**src/rtl/oled_power_sequencer.sv**
```systemverilog
// oled_power_sequencer: SSD1306 power-up/init/power-down sequencer that feeds a command ROM, then display data, to an SPI byte shifter.
module oled_power_sequencer #(
  parameter int T_VDD  = 20000,
  parameter int T_RST  = 20000,
  parameter int T_VBAT = 2000000,
  parameter int TW     = 21
) (
  input  logic       clk,
  input  logic       rst_n,
  input  logic       start_in,
  input  logic       shutdown_in,
  output logic       oled_rstn_out,
  output logic       oled_vbatn_out,
  output logic       oled_vcdn_out,
  output logic       tx_valid_out,
  input  logic       tx_ready_in,
  output logic [7:0] tx_data_out,
  output logic       tx_dc_out,
  input  logic       tx_idle_in,
  input  logic       pix_valid_in,
  output logic       pix_ready_out,
  input  logic [7:0] pix_data_in,
  output logic       ready_out
);
  typedef enum logic [3:0] {
    IDLE, PWR_VDD, CMD0, RST_LO, RST_HI, CMD1, VBAT_ON, CMD2, RUN, OFF_CMD, OFF_VBAT
  } state_t;
  localparam logic [15:0][7:0] ROM = {
    8'h00, 8'h00, 8'hAF, 8'h00, 8'h20, 8'h20, 8'hDA, 8'hC8,
    8'hA1, 8'h0F, 8'h81, 8'hF1, 8'hD9, 8'h14, 8'h8D, 8'hAE
  };
  state_t state, state_n;
  logic [TW-1:0] timer, t_load;
  logic [3:0] rom_idx;
  logic wait_idle, cmd_st, run, xfer, t_done, cmd_last, cmd_exit;
  always_comb begin
    cmd_st = state inside {CMD0, CMD1, CMD2, OFF_CMD};
    run = state == RUN;
    t_done = timer == '0;
    tx_valid_out = run ? pix_valid_in : cmd_st & ~wait_idle;
    tx_data_out = run ? pix_data_in : state == OFF_CMD ? 8'hAE : cmd_st ? ROM[rom_idx] : 8'h00;
    tx_dc_out = run;
    // a shutdown is only taken with no pixel pending, so the source is never acked for it
    pix_ready_out = run & tx_ready_in & ~(shutdown_in & ~pix_valid_in);
    ready_out = run;
    xfer = tx_valid_out & tx_ready_in;
    cmd_exit = wait_idle & tx_idle_in;
    cmd_last = state == OFF_CMD | rom_idx == (state == CMD0 ? 4'd0 : state == CMD1 ? 4'd4 : 4'd13);
    state_n = state;
    case (state)
      IDLE:     if (start_in) state_n = PWR_VDD;
      PWR_VDD:  if (t_done) state_n = CMD0;
      CMD0:     if (cmd_exit) state_n = RST_LO;
      RST_LO:   if (t_done) state_n = RST_HI;
      RST_HI:   if (t_done) state_n = CMD1;
      CMD1:     if (cmd_exit) state_n = VBAT_ON;
      VBAT_ON:  if (t_done) state_n = CMD2;
      CMD2:     if (cmd_exit) state_n = RUN;
      RUN:      if (shutdown_in & ~pix_valid_in) state_n = OFF_CMD;
      OFF_CMD:  if (cmd_exit) state_n = OFF_VBAT;
      OFF_VBAT: if (t_done) state_n = IDLE;
      default:  state_n = IDLE;
    endcase
    t_load = state_n == PWR_VDD ? TW'(T_VDD - 1) :
             state_n inside {RST_LO, RST_HI} ? TW'(T_RST - 1) :
             state_n inside {VBAT_ON, OFF_VBAT} ? TW'(T_VBAT - 1) : '0;
  end
  always_ff @(posedge clk or negedge rst_n)
    if (!rst_n) begin
      state <= IDLE;
      timer <= '0;
      rom_idx <= 4'd0;
      wait_idle <= 1'b0;
      oled_rstn_out <= 1'b1;
      oled_vbatn_out <= 1'b1;
      oled_vcdn_out <= 1'b1;
    end else begin
      state <= state_n;
      timer <= state_n != state ? t_load : t_done ? timer : timer - TW'(1);
      wait_idle <= state_n != state ? 1'b0 : (cmd_st & xfer & cmd_last) | wait_idle;
      rom_idx <= state == IDLE ? 4'd0 :
                 (cmd_st & xfer & state != OFF_CMD & rom_idx != 4'd13) ? rom_idx + 4'd1 : rom_idx;
      oled_vcdn_out <= state == IDLE & start_in ? 1'b0 : state == OFF_VBAT & t_done ? 1'b1 : oled_vcdn_out;
      oled_rstn_out <= state == CMD0 & cmd_exit ? 1'b0 : state == RST_LO & t_done ? 1'b1 : oled_rstn_out;
      oled_vbatn_out <= state == CMD1 & cmd_exit ? 1'b0 : state == OFF_CMD & cmd_exit ? 1'b1 : oled_vbatn_out;
    end
endmodule

```
**config.mk**
```make
export PLATFORM = ihp-sg13g2
export DESIGN_NAME = oled_power_sequencer
export DESIGN_NICKNAME = d
export VERILOG_FILES = /design/src/rtl/oled_power_sequencer.sv
export SDC_FILE = /design/constraint.sdc
export NUM_CORES = 1
export LEC_CHECK = 0
export BUFFER_PORTS_ARGS = -buffer_cell sg13g2_buf_4
export CAP_MARGIN = 25
export CORE_ASPECT_RATIO = 1.2
export CORE_MARGIN = 20
export CORE_UTILIZATION = 35
export CTS_CLUSTER_SIZE = 6
export DETAILED_ROUTE_END_ITERATION = 8
export PLACE_DENSITY = 0.53
export SLEW_MARGIN = 20
export SYNTH_ARGS = -nofsm -noshare
export SYNTH_HDL_FRONTEND = slang
export SYNTH_SLANG_ARGS = --single-unit
```
**constraint.sdc**
```tcl
create_clock -name clk -period 2.2 [get_ports clk]
set_input_delay 0.11 -clock clk [delete_from_list [all_inputs] [get_ports clk]]
set_output_delay 0.11 -clock clk [all_outputs]
set_load 0.02 [all_outputs]
```
-- After elaboration in Yosys (flattened, before gate mapping)
Memories as Yosys holds them, arrays and structs flattened.
Cells that the tools add are included.
- add/sub/neg operators: 2
- magnitude comparators: 1
- equality and inequality tests: 20
- multiplexer cells: 33
- bitwise gates (word level): 21
- reduce and logical (&&, ||, !) cells: 9
- operator list (kind ; count):
    21-bit two-way mux ; 5
    4-bit two-way mux ; 15
    4-bit one-hot mux with 11 select lines ; 1
    8-bit two-way mux ; 4
    4-bit by 3-bit equality test with 1-bit output (second input constant) ; 6
    21-bit logical NOT ; 1
    21-bit by 1-bit subtractor with 21-bit output (second input constant) ; 1
    1-bit bitwise AND ; 16
    4-bit equality test (second input constant) ; 4
    4-bit by 2-bit equality test with 1-bit output (second input constant) ; 3
    2-bit nonzero test ; 6
    4-bit by 1-bit equality test with 1-bit output (second input constant) ; 2
    1-bit two-way mux ; 8
    4-bit inequality test (second input constant) ; 2
    4-bit by 5-bit < comparator with 1-bit output (second input constant) ; 1
    4-bit by 1-bit adder with 4-bit output (second input constant) ; 1
    4-bit equality test ; 1
    4-bit logical NOT ; 1
    4-bit inequality test ; 1
    4-bit nonzero test ; 1
    1-bit inverter ; 3
    2-bit by 1-bit inequality test with 1-bit output (second input constant) ; 1
    1-bit bitwise OR ; 2
- bits in registers: 33
- bits in read-only memories: 128
- input bits: 15
- output and inout port bits: 15
- logic and storage cells: 94
- memories kept: 1
- memories (memory ; depth ; width ; read ports ; clocked after Yosys merged registers in ; wr ports ; line ; RTL):
    (no name shown) ; 16 ; 8 ; 1 ; 0 ; 0 ; 41 ; tx_data_out = run ? pix_data_in : state == OFF_CMD ? 8'hAE : cmd_st ? ROM[rom_idx] : 8'h00;

-- Depth between registers and ports, before layout
Gate-level depths: netlist of the first run.
- depth after elaboration: 10
- mapped depth: 10
- mapped depth without buffers: 7

-- Worst setup path before layout of the first run
OpenSTA, ideal clock, no wires.
- path type: reg-to-reg
- from: reg timer[0]
- to: reg timer[19]
- setup time: 0.127 ns
- arrival time: 1.274 ns
- required time: 2.073 ns
- setup slack: 0.798 ns
- cell stages (with the launch flop): 9
- buffers on the path: 1
- clock period less this slack: 1.402 ns
- cells stage by stage: dfrbpq_1 -> nor4_2 -> and2_1 -> buf_4 -> nand3_1 -> nor3_2 -> nand2b_2 -> xor2_1 -> o21ai_1
- longest elaborated chain between the ends: 9
- RTL lines (element ; line ; RTL):
    start: declaration ; 33 ; logic [TW-1:0] timer, t_load;
    start signal: assignment ; 79 ; timer <= state_n != state ? t_load : t_done ? timer : timer - TW'(1);
    21-bit logical NOT ; 39 ; t_done = timer == '0;
    4-bit two-way mux (on tied branches) ; n/a ;
    4-bit one-hot mux with 11 select lines ; 50 ; case (state)
    4-bit by 3-bit equality test with 1-bit output or 4-bit equality test (tied branches) ; 66 ; state_n inside {VBAT_ON, OFF_VBAT} ? TW'(T_VBAT - 1) : '0;
    2-bit nonzero test ; 66 ;
    21-bit two-way mux ; 66 ;
    21-bit two-way mux ; 65 ; state_n inside {RST_LO, RST_HI} ? TW'(T_RST - 1) :
    21-bit two-way mux ; 64 ; t_load = state_n == PWR_VDD ? TW'(T_VDD - 1) :
    21-bit two-way mux ; 79 ;
Several ways; a longest one is shown, not always the timed one. The select of a mux whose other input is x is not followed.
A chain may end at the register's enable or synchronous reset.

-- Worst setup path after layout of the first run
- from: reg state[0]
- to: reg timer[2]
- longest elaborated chain between the ends: 8
- RTL lines (element ; line ; RTL):
    start: declaration ; 32 ; state_t state, state_n;
    start signal: assignment ; 78 ; state <= state_n;
    4-bit equality test, or another cell as far along ; 50 ;
    4-bit one-hot mux with 11 select lines * ; 50 ;
    via state_n[2] ; 32 ;
    4-bit by 3-bit equality test with 1-bit output or 4-bit equality test (tied branches) ; 66 ;
    2-bit nonzero test ; 66 ;
    21-bit two-way mux ; 66 ;
    21-bit two-way mux ; 65 ;
    21-bit two-way mux ; 64 ;
    21-bit two-way mux ; 79 ;
Mark *: on every way through the listed nets, which the timed path passes. The rest lies on a longest branch.

==> results of run 1 <==
[cells by family (layout without fill, tap and decap cells)]
family / after synthesis / count (layout) / share of synthesized area, %
flip-flops: 33 / 33 / 36.3
buffers and inverters: 30 / 88 / 5.06
AND/OR/NAND/NOR: 158 / 158 / 32.7
multiplexers: 2 / 2 / 0.856
AO/OA/AOI/OAI: 93 / 93 / 19.8
XOR/XNOR: 16 / 16 / 5.22
[cells in the final DEF, fill, tap and decap left out, types with 2 or more instances in the layout]
cell / netlist / layout
o21ai_1: 61 / 61
buf_4: 3 / 38
nand2_1: 35 / 35
dfrbpq_1: 33 / 33
buf_1: 11 / 30
nor2_1: 28 / 28
a21oi_1: 22 / 22
inv_1: 12 / 19
nand3_1: 13 / 13
nor2b_1: 12 / 12
nor3_1: 11 / 11
and2_1: 10 / 10
nand4_1: 10 / 10
nand2b_1: 10 / 10
xor2_1: 9 / 9
xnor2_1: 7 / 7
nor4_1: 6 / 6
or2_1: 5 / 5
a21o_1: 5 / 5
nor4_2: 3 / 3
a221oi_1: 3 / 3
and3_1: 3 / 3
or3_1: 3 / 3
nor3_2: 3 / 3
and4_1: 2 / 2
a22oi_1: 2 / 2
[critical path, stage by stage (launching register included)]
cell,delay [ns]
dfrbpq_1,0.26
buf_1,0.16
buf_1,0.16
nor2b_1,0.23
nand4_1,0.16
o21ai_1,0.21
nand4_1,0.14
nand4_1,0.10
o21ai_1,0.18
o21ai_1,0.09
[per-layer routing]
metal	vias up	global-route usage, %
Metal5	-	0
Metal4	4	0.696
Metal3	64	8.47
Metal2	1147	14.8
Metal1	1304	-
[state kept, by name, indices dropped and copies added (netlist names)]
| name | flops |
|---|---|
| oled_rstn_out | 1 |
| state | 4 |
| wait_idle | 1 |
| timer | 21 |
| rom_idx | 4 |
| oled_vcdn_out | 1 |
| oled_vbatn_out | 1 |
[how the worst max path moves through the flow]
stage / start / end / slack (ns) / cells after the start
floorplan: timer[0]$_DFFE_PN0P_ / timer[19]$_DFFE_PN0P_ / 0.80 / 8
global route: state[0]$_DFF_PN0_ / timer[10]$_DFFE_PN0P_ / 0.22 / 9
global placement: state[0]$_DFF_PN0_ / timer[10]$_DFFE_PN0P_ / 0.41 / 9
finish: state[0]$_DFF_PN0_ / timer[2]$_DFFE_PN0P_ / 0.38 / 9
CTS: state[0]$_DFF_PN0_ / timer[10]$_DFFE_PN0P_ / 0.39 / 9
detailed placement: state[0]$_DFF_PN0_ / timer[10]$_DFFE_PN0P_ / 0.42 / 9
[area by class of cell]
type | instances | area, µm²
inverter | 12 | 65.3
fill | 790 | 6930
clock buffer | 9 | 131
sequential | 33 | 1620
multi-input combinational | 269 | 2610
timing repair buffer | 60 | 648
clock inverter | 7 | 38.1
[stage by stage]
stage	utilization (%)	power, mW	area [µm²]
2_1_floorplan	-	1.81	4450
3_3_place_gp	41.0	2.11	4940
3_5_place_dp	41.0	2.11	4940
4_1_cts	42.4	2.44	5110
5_1_grt	42.4	2.58	5110
6_report	42.4	2.42	5110
[power by group]
part           switching (mW)  total (mW)  internal (mW)
logic                   0.505       0.887          0.382
clock network           0.154       0.313          0.159
registers               0.134        1.22           1.09
==> flow_summary.toml, run 1 <==
[run_status]
status = "complete, no violations"

[route]
wl_metal3_mm = 3.98
drc_errors = 0
drt_pass1_iterations = 5
drt_iter0_drc = 142
route.vias.total = 2519
drt-total-wl_mm = 9.65
metal2_length_mm = 5.17
highest_layer = "Metal5"
vias_per_cell = 6.46
wl_metal4_um = 470
routedWlPerCell_um = 24.7
antenna_left = 0

[synthesis]
ys_seq_elements = 33
avgSynthCellArea_um2 = 13.4
synth_flop_cell = "dfrbpq_1"
synth_cell_type_count = 33
synth_top_area_share_pct = 36.3
synthCells = 332
synth.largest_area_cell = "dfrbpq_1"
syn_area_mm2 = 0.00445
synthTopCellsByArea = "dfrbpq_1 (36%), o21ai_1 (12%), nand2_1 (5.7%)"
ys_top_cells_by_count = "o21ai_1 (61), nand2_1 (35), dfrbpq_1 (33), nor2_1 (28), a21oi_1 (22)"
synth.most_common_cell = "o21ai_1"
yosys_warnings = 1
synth_nets = 347
synth-seq-area-share_pct = 36.3

[timing]
slew_headroom_pct = 84.0
clock.fmax_mhz = 550
worst_hold_slack_ns = 0.0914
fin_crit_sh_pct = 82.6
skew_ns = 0.00616
period_needed_ns = 1.82
fin_setup_tns_ns = 0
slew_viol_final = 0
max_slew.worst_pin.slew_ns = 0.402
final_hold_viol_count = 0
drv_fanout = 0
setup_violations = 0
rsz0062_at_grt = "false"
setup_ws_ns = 0.383

[floorplanning]
core-area_mm2 = 0.0120
rows = 31
start_util_pct = 37.0
die_y_um = 164
die_w_um = 143
pin_count = 30
taps = 0
die_area_mm2 = 0.0234

[placement]
dpl.hpwl_mm = 7.73
post-place-ws_ns = 0.423
gp_congestion = 0.480
dp.cells = 374
port_buffers = 29

[final_layout]
fin_cells = 390
fin_nets = 400
area_growth_pct = 14.8
n_antenna_cell = 0
drive_above_1_share_pct = 12.3

[power_and_ir_drop]
cellLeakagePower_nw = 449
p_per_area_mw_per_mm2 = 474
vdd_drop_max_mv = 4.08

[critical_path]
r2r-start = "state[0]$_DFF_PN0_"
required_ns = 2.29
cp-end-kind = "register"
path_class = "register to register"
r2r_slack_ns = 0.38
reg2reg_depth = 9
timing.rr.end = "timer[2]$_DFFE_PN0P_"
worstPathArrival_ns = 1.91
worst-path-max-fanout = 8
startpoint_type = "register"

[clock_network]
hold_buffers = 0
cts.sinks = 33
htreeDepth = 3
cts.clk_slew.worst_paths_ns = 0.04
cts_setup_buffers = 0
cts_made_buffers = 9
clock-root-buffer = "buf_4"
clk_path_buf_depth = 2
cts_tree = "built"
cts_resized = 0
insertion_delay_ns = 0.23

[global_route]
grt_max_degree = 9
track_usage_pct = 5.80
grt_first_pass_wirelength_mm = 15.2
overflow = 0
grt_pass1_vias = 2541
antenna_found_initial = 0

[flow_run]
cap_violations = 0

[hold_path]
hp-class = "input port to async pin"
(Power assumes the default switching activity.)
==> run 2: changes to the inputs <==
--- a/config.mk
+++ b/config.mk
@@ -12,7 +12,7 @@
 export CORE_UTILIZATION = 35
 export CTS_CLUSTER_SIZE = 6
 export DETAILED_ROUTE_END_ITERATION = 8
-export PLACE_DENSITY = 0.53
+export PLACE_DENSITY = 0.55
 export SLEW_MARGIN = 20
 export SYNTH_ARGS = -nofsm -noshare
 export SYNTH_HDL_FRONTEND = slang
==> constraint.sdc (replaced) <==
create_clock -name clk -period 1.6 [get_ports clk]
set_input_delay 0.08 -clock clk [delete_from_list [all_inputs] [get_ports clk]]
set_output_delay 0.08 -clock clk [all_outputs]
set_load 0.02 [all_outputs]
==> run 2 against run 1 <==
Compared with the run above:
- combinational power increased by 47%
- global-route usage is 0.19 points higher
- critical path depth down 1
- sequential share of layout area fell by 1.5 points
- clock power up 37%
- highest routed layer is now Metal4
- setup slack worse by 0.29 ns
- largest power group unchanged
- die area stayed put
- critical endpoint is now timer[3]$_DFFE_PN0P_
- hold slack worse by 0.027 ns
- routed wire length increased by 3.3%
==> flow_summary.toml, run 2 (same netlist as run 1, synthesis figures left out) <==
[run_status]
status = "complete, no violations"

[power_and_ir_drop]
totalPowerFinal_mw = 3.42
p_per_area_mw_per_mm2 = 638
vdd_drop_max_mv = 5.14
cellLeakagePower_nw = 432

[timing]
fin_setup_tns_ns = 0
final_hold_viol_count = 0
drv_fanout = 0
skew_ns = 0.00613
slew_headroom_pct = 90.8
period_needed_ns = 1.51
clock.fmax_mhz = 662
slew_viol_final = 0
fin_crit_sh_pct = 94.4
max_slew.worst_pin.slew_ns = 0.231
setup_violations = 0
worst_hold_slack_ns = 0.0643
rsz0062_at_grt = "true"

[critical_path]
crit_start = "timer[11]$_DFFE_PN0P_"
startpoint_type = "register"
required_ns = 1.70
timing.rr.end = "timer[3]$_DFFE_PN0P_"
worst-path-max-fanout = 6
critical_path.endpoint = "timer[3]$_DFFE_PN0P_"
path_class = "register to register"
worstPathArrival_ns = 1.61
reg2reg_depth = 8
r2r_slack_ns = 0.09
cp-end-kind = "register"
r2r-start = "timer[11]$_DFFE_PN0P_"

[placement]
port_buffers = 29
gp_congestion = 0.462
dpl.hpwl_mm = 7.91

[floorplanning]
rows = 31
die_y_um = 164
taps = 0
core-area_mm2 = 0.0120
pin_count = 30
die_w_um = 143
die_area_mm2 = 0.0234
start_util_pct = 37.0

[global_route]
use_metal4_pct = 0.417
overflow = 0
track_usage_pct = 5.98
grt_pass1_vias = 2545
grt_util_metal3_pct = 8.66
grt_use_metal2_pct = 15.7
antenna_found_initial = 0
grt_first_pass_wirelength_mm = 15.6
grt_busiest_layer = "Metal2"
grt_max_degree = 9

[clock_network]
insertion_delay_ns = 0.22
clk_path_buf_depth = 2
clock-root-buffer = "buf_4"
cts_made_buffers = 9
cts_tree = "built"
htreeDepth = 3
cts.clk_slew.worst_paths_ns = 0.04
cts.sinks = 33

[route]
routedWlPerCell_um = 24.1
drt-total-wl_mm = 9.97
drt_pass1_iterations = 4
drt_iter0_drc = 160
vias_per_cell = 6.22
antenna_left = 0
route.vias.total = 2576
drc_errors = 0

[final_layout]
final_cell_mix = "o21ai_1 (61), buf_1 (41), buf_4 (40), nand2_1 (35), dfrbpq_1 (32)"
largest_reg_flops = 21
area_growth_pct = 20.5
fin_nets = 424
n_antenna_cell = 0
drive_above_1_share_pct = 16.2
final_common_cell = "o21ai_1"
reg_top3 = "timer: 21 flops, rom_idx: 4 flops, state: 4 flops"
fin_util_pct = 44.6
regMostFlops = "timer"

[hold_path]
hp-class = "input port to async pin"

[flow_run]
cap_violations = 0
## run 2: per-stage QoR
step / instances / setup WS [ns] / instance area [µm²]
floorplan: 332 / 0.198 / 4450
global placement: 393 / 0.0575 / 5100
detailed placement: 393 / 0.0659 / 5100
CTS: 409 / 0.0397 / 5270
global route: 414 / -0.0290 / 5360
finish: 414 / 0.0892 / 5360
## run 2: metal layers
metal	part of all wire [%]	wire, µm
Metal4	5.2	518
Metal2	53	5280
Metal5	0	0
Metal3	42	4170
## run 2: layout make-up
type	count	area, µm²
clock buffer	9	131
clock inverter	7	38.1
fill	799	6670
inverter	12	65.3
multi-input combinational	269	2640
sequential	33	1620
timing repair buffer	84	871
## run 2: power by group
group / internal (mW) / switching, mW
clock network: 0.219 / 0.211
registers: 1.50 / 0.192
logic: 0.579 / 0.722
## run 2: how the worst min path moves through the flow
stage                                endpoint  slack (ns)
global route            timer[12]$_DFFE_PN0P_        0.05
finish                  timer[12]$_DFFE_PN0P_        0.06
global placement    oled_rstn_out$_DFFE_PN1P_        0.29
floorplan           oled_rstn_out$_DFFE_PN1P_        0.18
CTS                     timer[12]$_DFFE_PN0P_        0.06
detailed placement      timer[12]$_DFFE_PN0P_        0.29
## run 2: critical path: stages, from the launching register on
cell	delay (ns)
dfrbpq_2	0.21
nor4_2	0.24
and4_1	0.24
nand4_1	0.18
nand4_1	0.09
nand4_1	0.13
o21ai_1	0.07
buf_2	0.14
o21ai_1	0.06
## run 2: timing repair
item	4_1_cts	5_1_grt
endpoints found under the setup margin	0	27
gates resized for setup	0	12
hold buffers	0	0
setup buffers	0	5
==> run 3: changes to the inputs <==
--- a/config.mk
+++ b/config.mk
@@ -12,7 +12,6 @@
 export CORE_UTILIZATION = 35
 export CTS_CLUSTER_SIZE = 6
 export DETAILED_ROUTE_END_ITERATION = 8
-export PLACE_DENSITY = 0.55
 export SLEW_MARGIN = 20
 export SYNTH_ARGS = -nofsm -noshare
 export SYNTH_HDL_FRONTEND = slang
==> constraint.sdc (replaced) <==
create_clock -name clk -period 1.65 [get_ports clk]
set_input_delay 0.0825 -clock clk [delete_from_list [all_inputs] [get_ports clk]]
set_output_delay 0.0825 -clock clk [all_outputs]
set_load 0.02 [all_outputs]
==> run 3 against run 2 <==
Compared with the run above:
- power is 4.2% lower
- routed wire length is 4.0% lower
- global-route usage is 0.17 points lower
- critical path type unchanged
- highest routed layer unchanged
==> flow_summary.toml, run 3 (same netlist as run 1, synthesis figures left out) <==
[timing]
rsz0062_at_grt = "false"
clock.fmax_mhz = 654
final_hold_viol_count = 0
max_slew.worst_pin.slew_ns = 0.401
slew_viol_final = 0
fin_crit_sh_pct = 92.7
slew_headroom_pct = 84.0
skew_ns = 0.00619
drv_fanout = 0
period_needed_ns = 1.53
setup_violations = 0
fin_setup_tns_ns = 0

[critical_path]
worst-path-max-fanout = 5
path_class = "register to register"
cp-end-kind = "register"
startpoint_type = "register"
worstPathArrival_ns = 1.62
required_ns = 1.74

[clock_network]
cts.clk_slew.worst_paths_ns = 0.04
cts_tree = "built"
clk_path_buf_depth = 2
cts.sinks = 33
clock-root-buffer = "buf_4"
insertion_delay_ns = 0.22
htreeDepth = 3
cts_made_buffers = 9
hold_buffers = 0

[final_layout]
reg_top3 = "timer: 21 flops, rom_idx: 4 flops, state: 4 flops"
largest_reg_flops = 21
n_antenna_cell = 0
drive_above_1_share_pct = 14.3
final_cell_mix = "o21ai_1 (61), buf_1 (45), buf_4 (39), nand2_1 (34), dfrbpq_1 (33)"
regMostFlops = "timer"
final_common_cell = "o21ai_1"
fin_util_pct = 44.1
area_growth_pct = 19.2
fin_nets = 422

[route]
routedWlPerCell_um = 23.2
wl_metal3_mm = 4.14
vias_per_cell = 6.30
antenna_left = 0
route.vias.total = 2595
drc_errors = 0
drt-total-wl_mm = 9.56
wl_metal4_um = 491
drt_pass1_iterations = 4
metal2_length_mm = 4.93
drt_iter0_drc = 194

[floorplanning]
taps = 0
die_w_um = 143
pin_count = 30
core-area_mm2 = 0.0120
rows = 31
start_util_pct = 37.0
die_area_mm2 = 0.0234
die_y_um = 164

[power_and_ir_drop]
vdd_drop_max_mv = 6.55
p_per_area_mw_per_mm2 = 617
cellLeakagePower_nw = 440

[flow_run]
cap_violations = 0

[global_route]
overflow = 0
grt_max_degree = 9
antenna_found_initial = 0
grt_pass1_vias = 2548
track_usage_pct = 5.82
grt_first_pass_wirelength_mm = 15.4

[placement]
dpl.hpwl_mm = 7.63
gp_congestion = 0.470
port_buffers = 29

[hold_path]
hp-class = "input port to register"

[run_status]
status = "complete, no violations"
-- run 3: cell count changes in the layout (fill, tap and decap cells not counted), sizes merged --
cell  before  now
buf       93   91
-- run 3: area by class of cell --
class / instances / area [µm²]
fillers: 781 / 6730
clock inverters: 7 / 38.1
clock buffers: 9 / 131
flip-flops and latches: 33 / 1620
multi-input cells: 269 / 2630
repair buffers: 82 / 826
inverters: 12 / 65.3
-- run 3: critical path, cell delays in order, from the launching register on --
cell      delay, ns
dfrbpq_1       0.22
nor4_2         0.26
buf_2          0.17
nand4_1        0.10
o21ai_1        0.18
and4_1         0.18
a221oi_1       0.08
a21o_1         0.16
o21ai_1        0.05
-- run 3: worst paths after layout --
path                            cells after the start                        end                       from  slack (ns)
worst max-delay path                                8      timer[11]$_DFFE_PN0P_       timer[1]$_DFFE_PN0P_        0.12
worst min-delay path                                3        wait_idle$_DFF_PN0_                tx_ready_in        0.05
worst max register to register                      8      timer[11]$_DFFE_PN0P_       timer[1]$_DFFE_PN0P_        0.12
worst min register to register                      2  oled_rstn_out$_DFFE_PN1P_  oled_rstn_out$_DFFE_PN1P_        0.30
max in group asynchronous                           3      timer[13]$_DFFE_PN0P_                      rst_n        1.19
min in group asynchronous                           1       timer[9]$_DFFE_PN0P_                      rst_n        0.07
-- run 3: routing by layer --
metal   vias up  GRT usage [%]  share of wire (%)
Metal3       75           8.72                 43
Metal4        0          0.159                5.1
Metal1     1347              -                  -
Metal2     1173           15.1                 52
Metal5        -              0                  0
-- run 3: power breakdown --
group          switching, mW  total [mW]  internal [mW]
Sequential             0.193        1.64           1.45
Clock                  0.201       0.414          0.212
Combinational          0.674        1.22          0.544
Total                   1.07        3.28           2.21
-- run 3: timing repair --
action | in CTS | in global routing
setup buffers | 0 | 5
resized for setup | 0 | 9
setup endpoints to repair | 0 | 29
-- run 3: per-stage QoR --
stage / hold WS, ns / total power, mW / setup slack [ns] / std cells / cell area [µm²]
after floorplan: 0.180 / 2.42 / 0.248 / 332 / 4450
after global placement: 0.287 / 2.80 / 0.0697 / 391 / 5060
after detailed placement: 0.286 / 2.83 / 0.0596 / 391 / 5060
after CTS: 0.0481 / 3.25 / 0.0511 / 407 / 5230
after global routing: 0.0494 / 3.49 / 0.00438 / 412 / 5310
final: 0.0539 / 3.28 / 0.121 / 412 / 5310
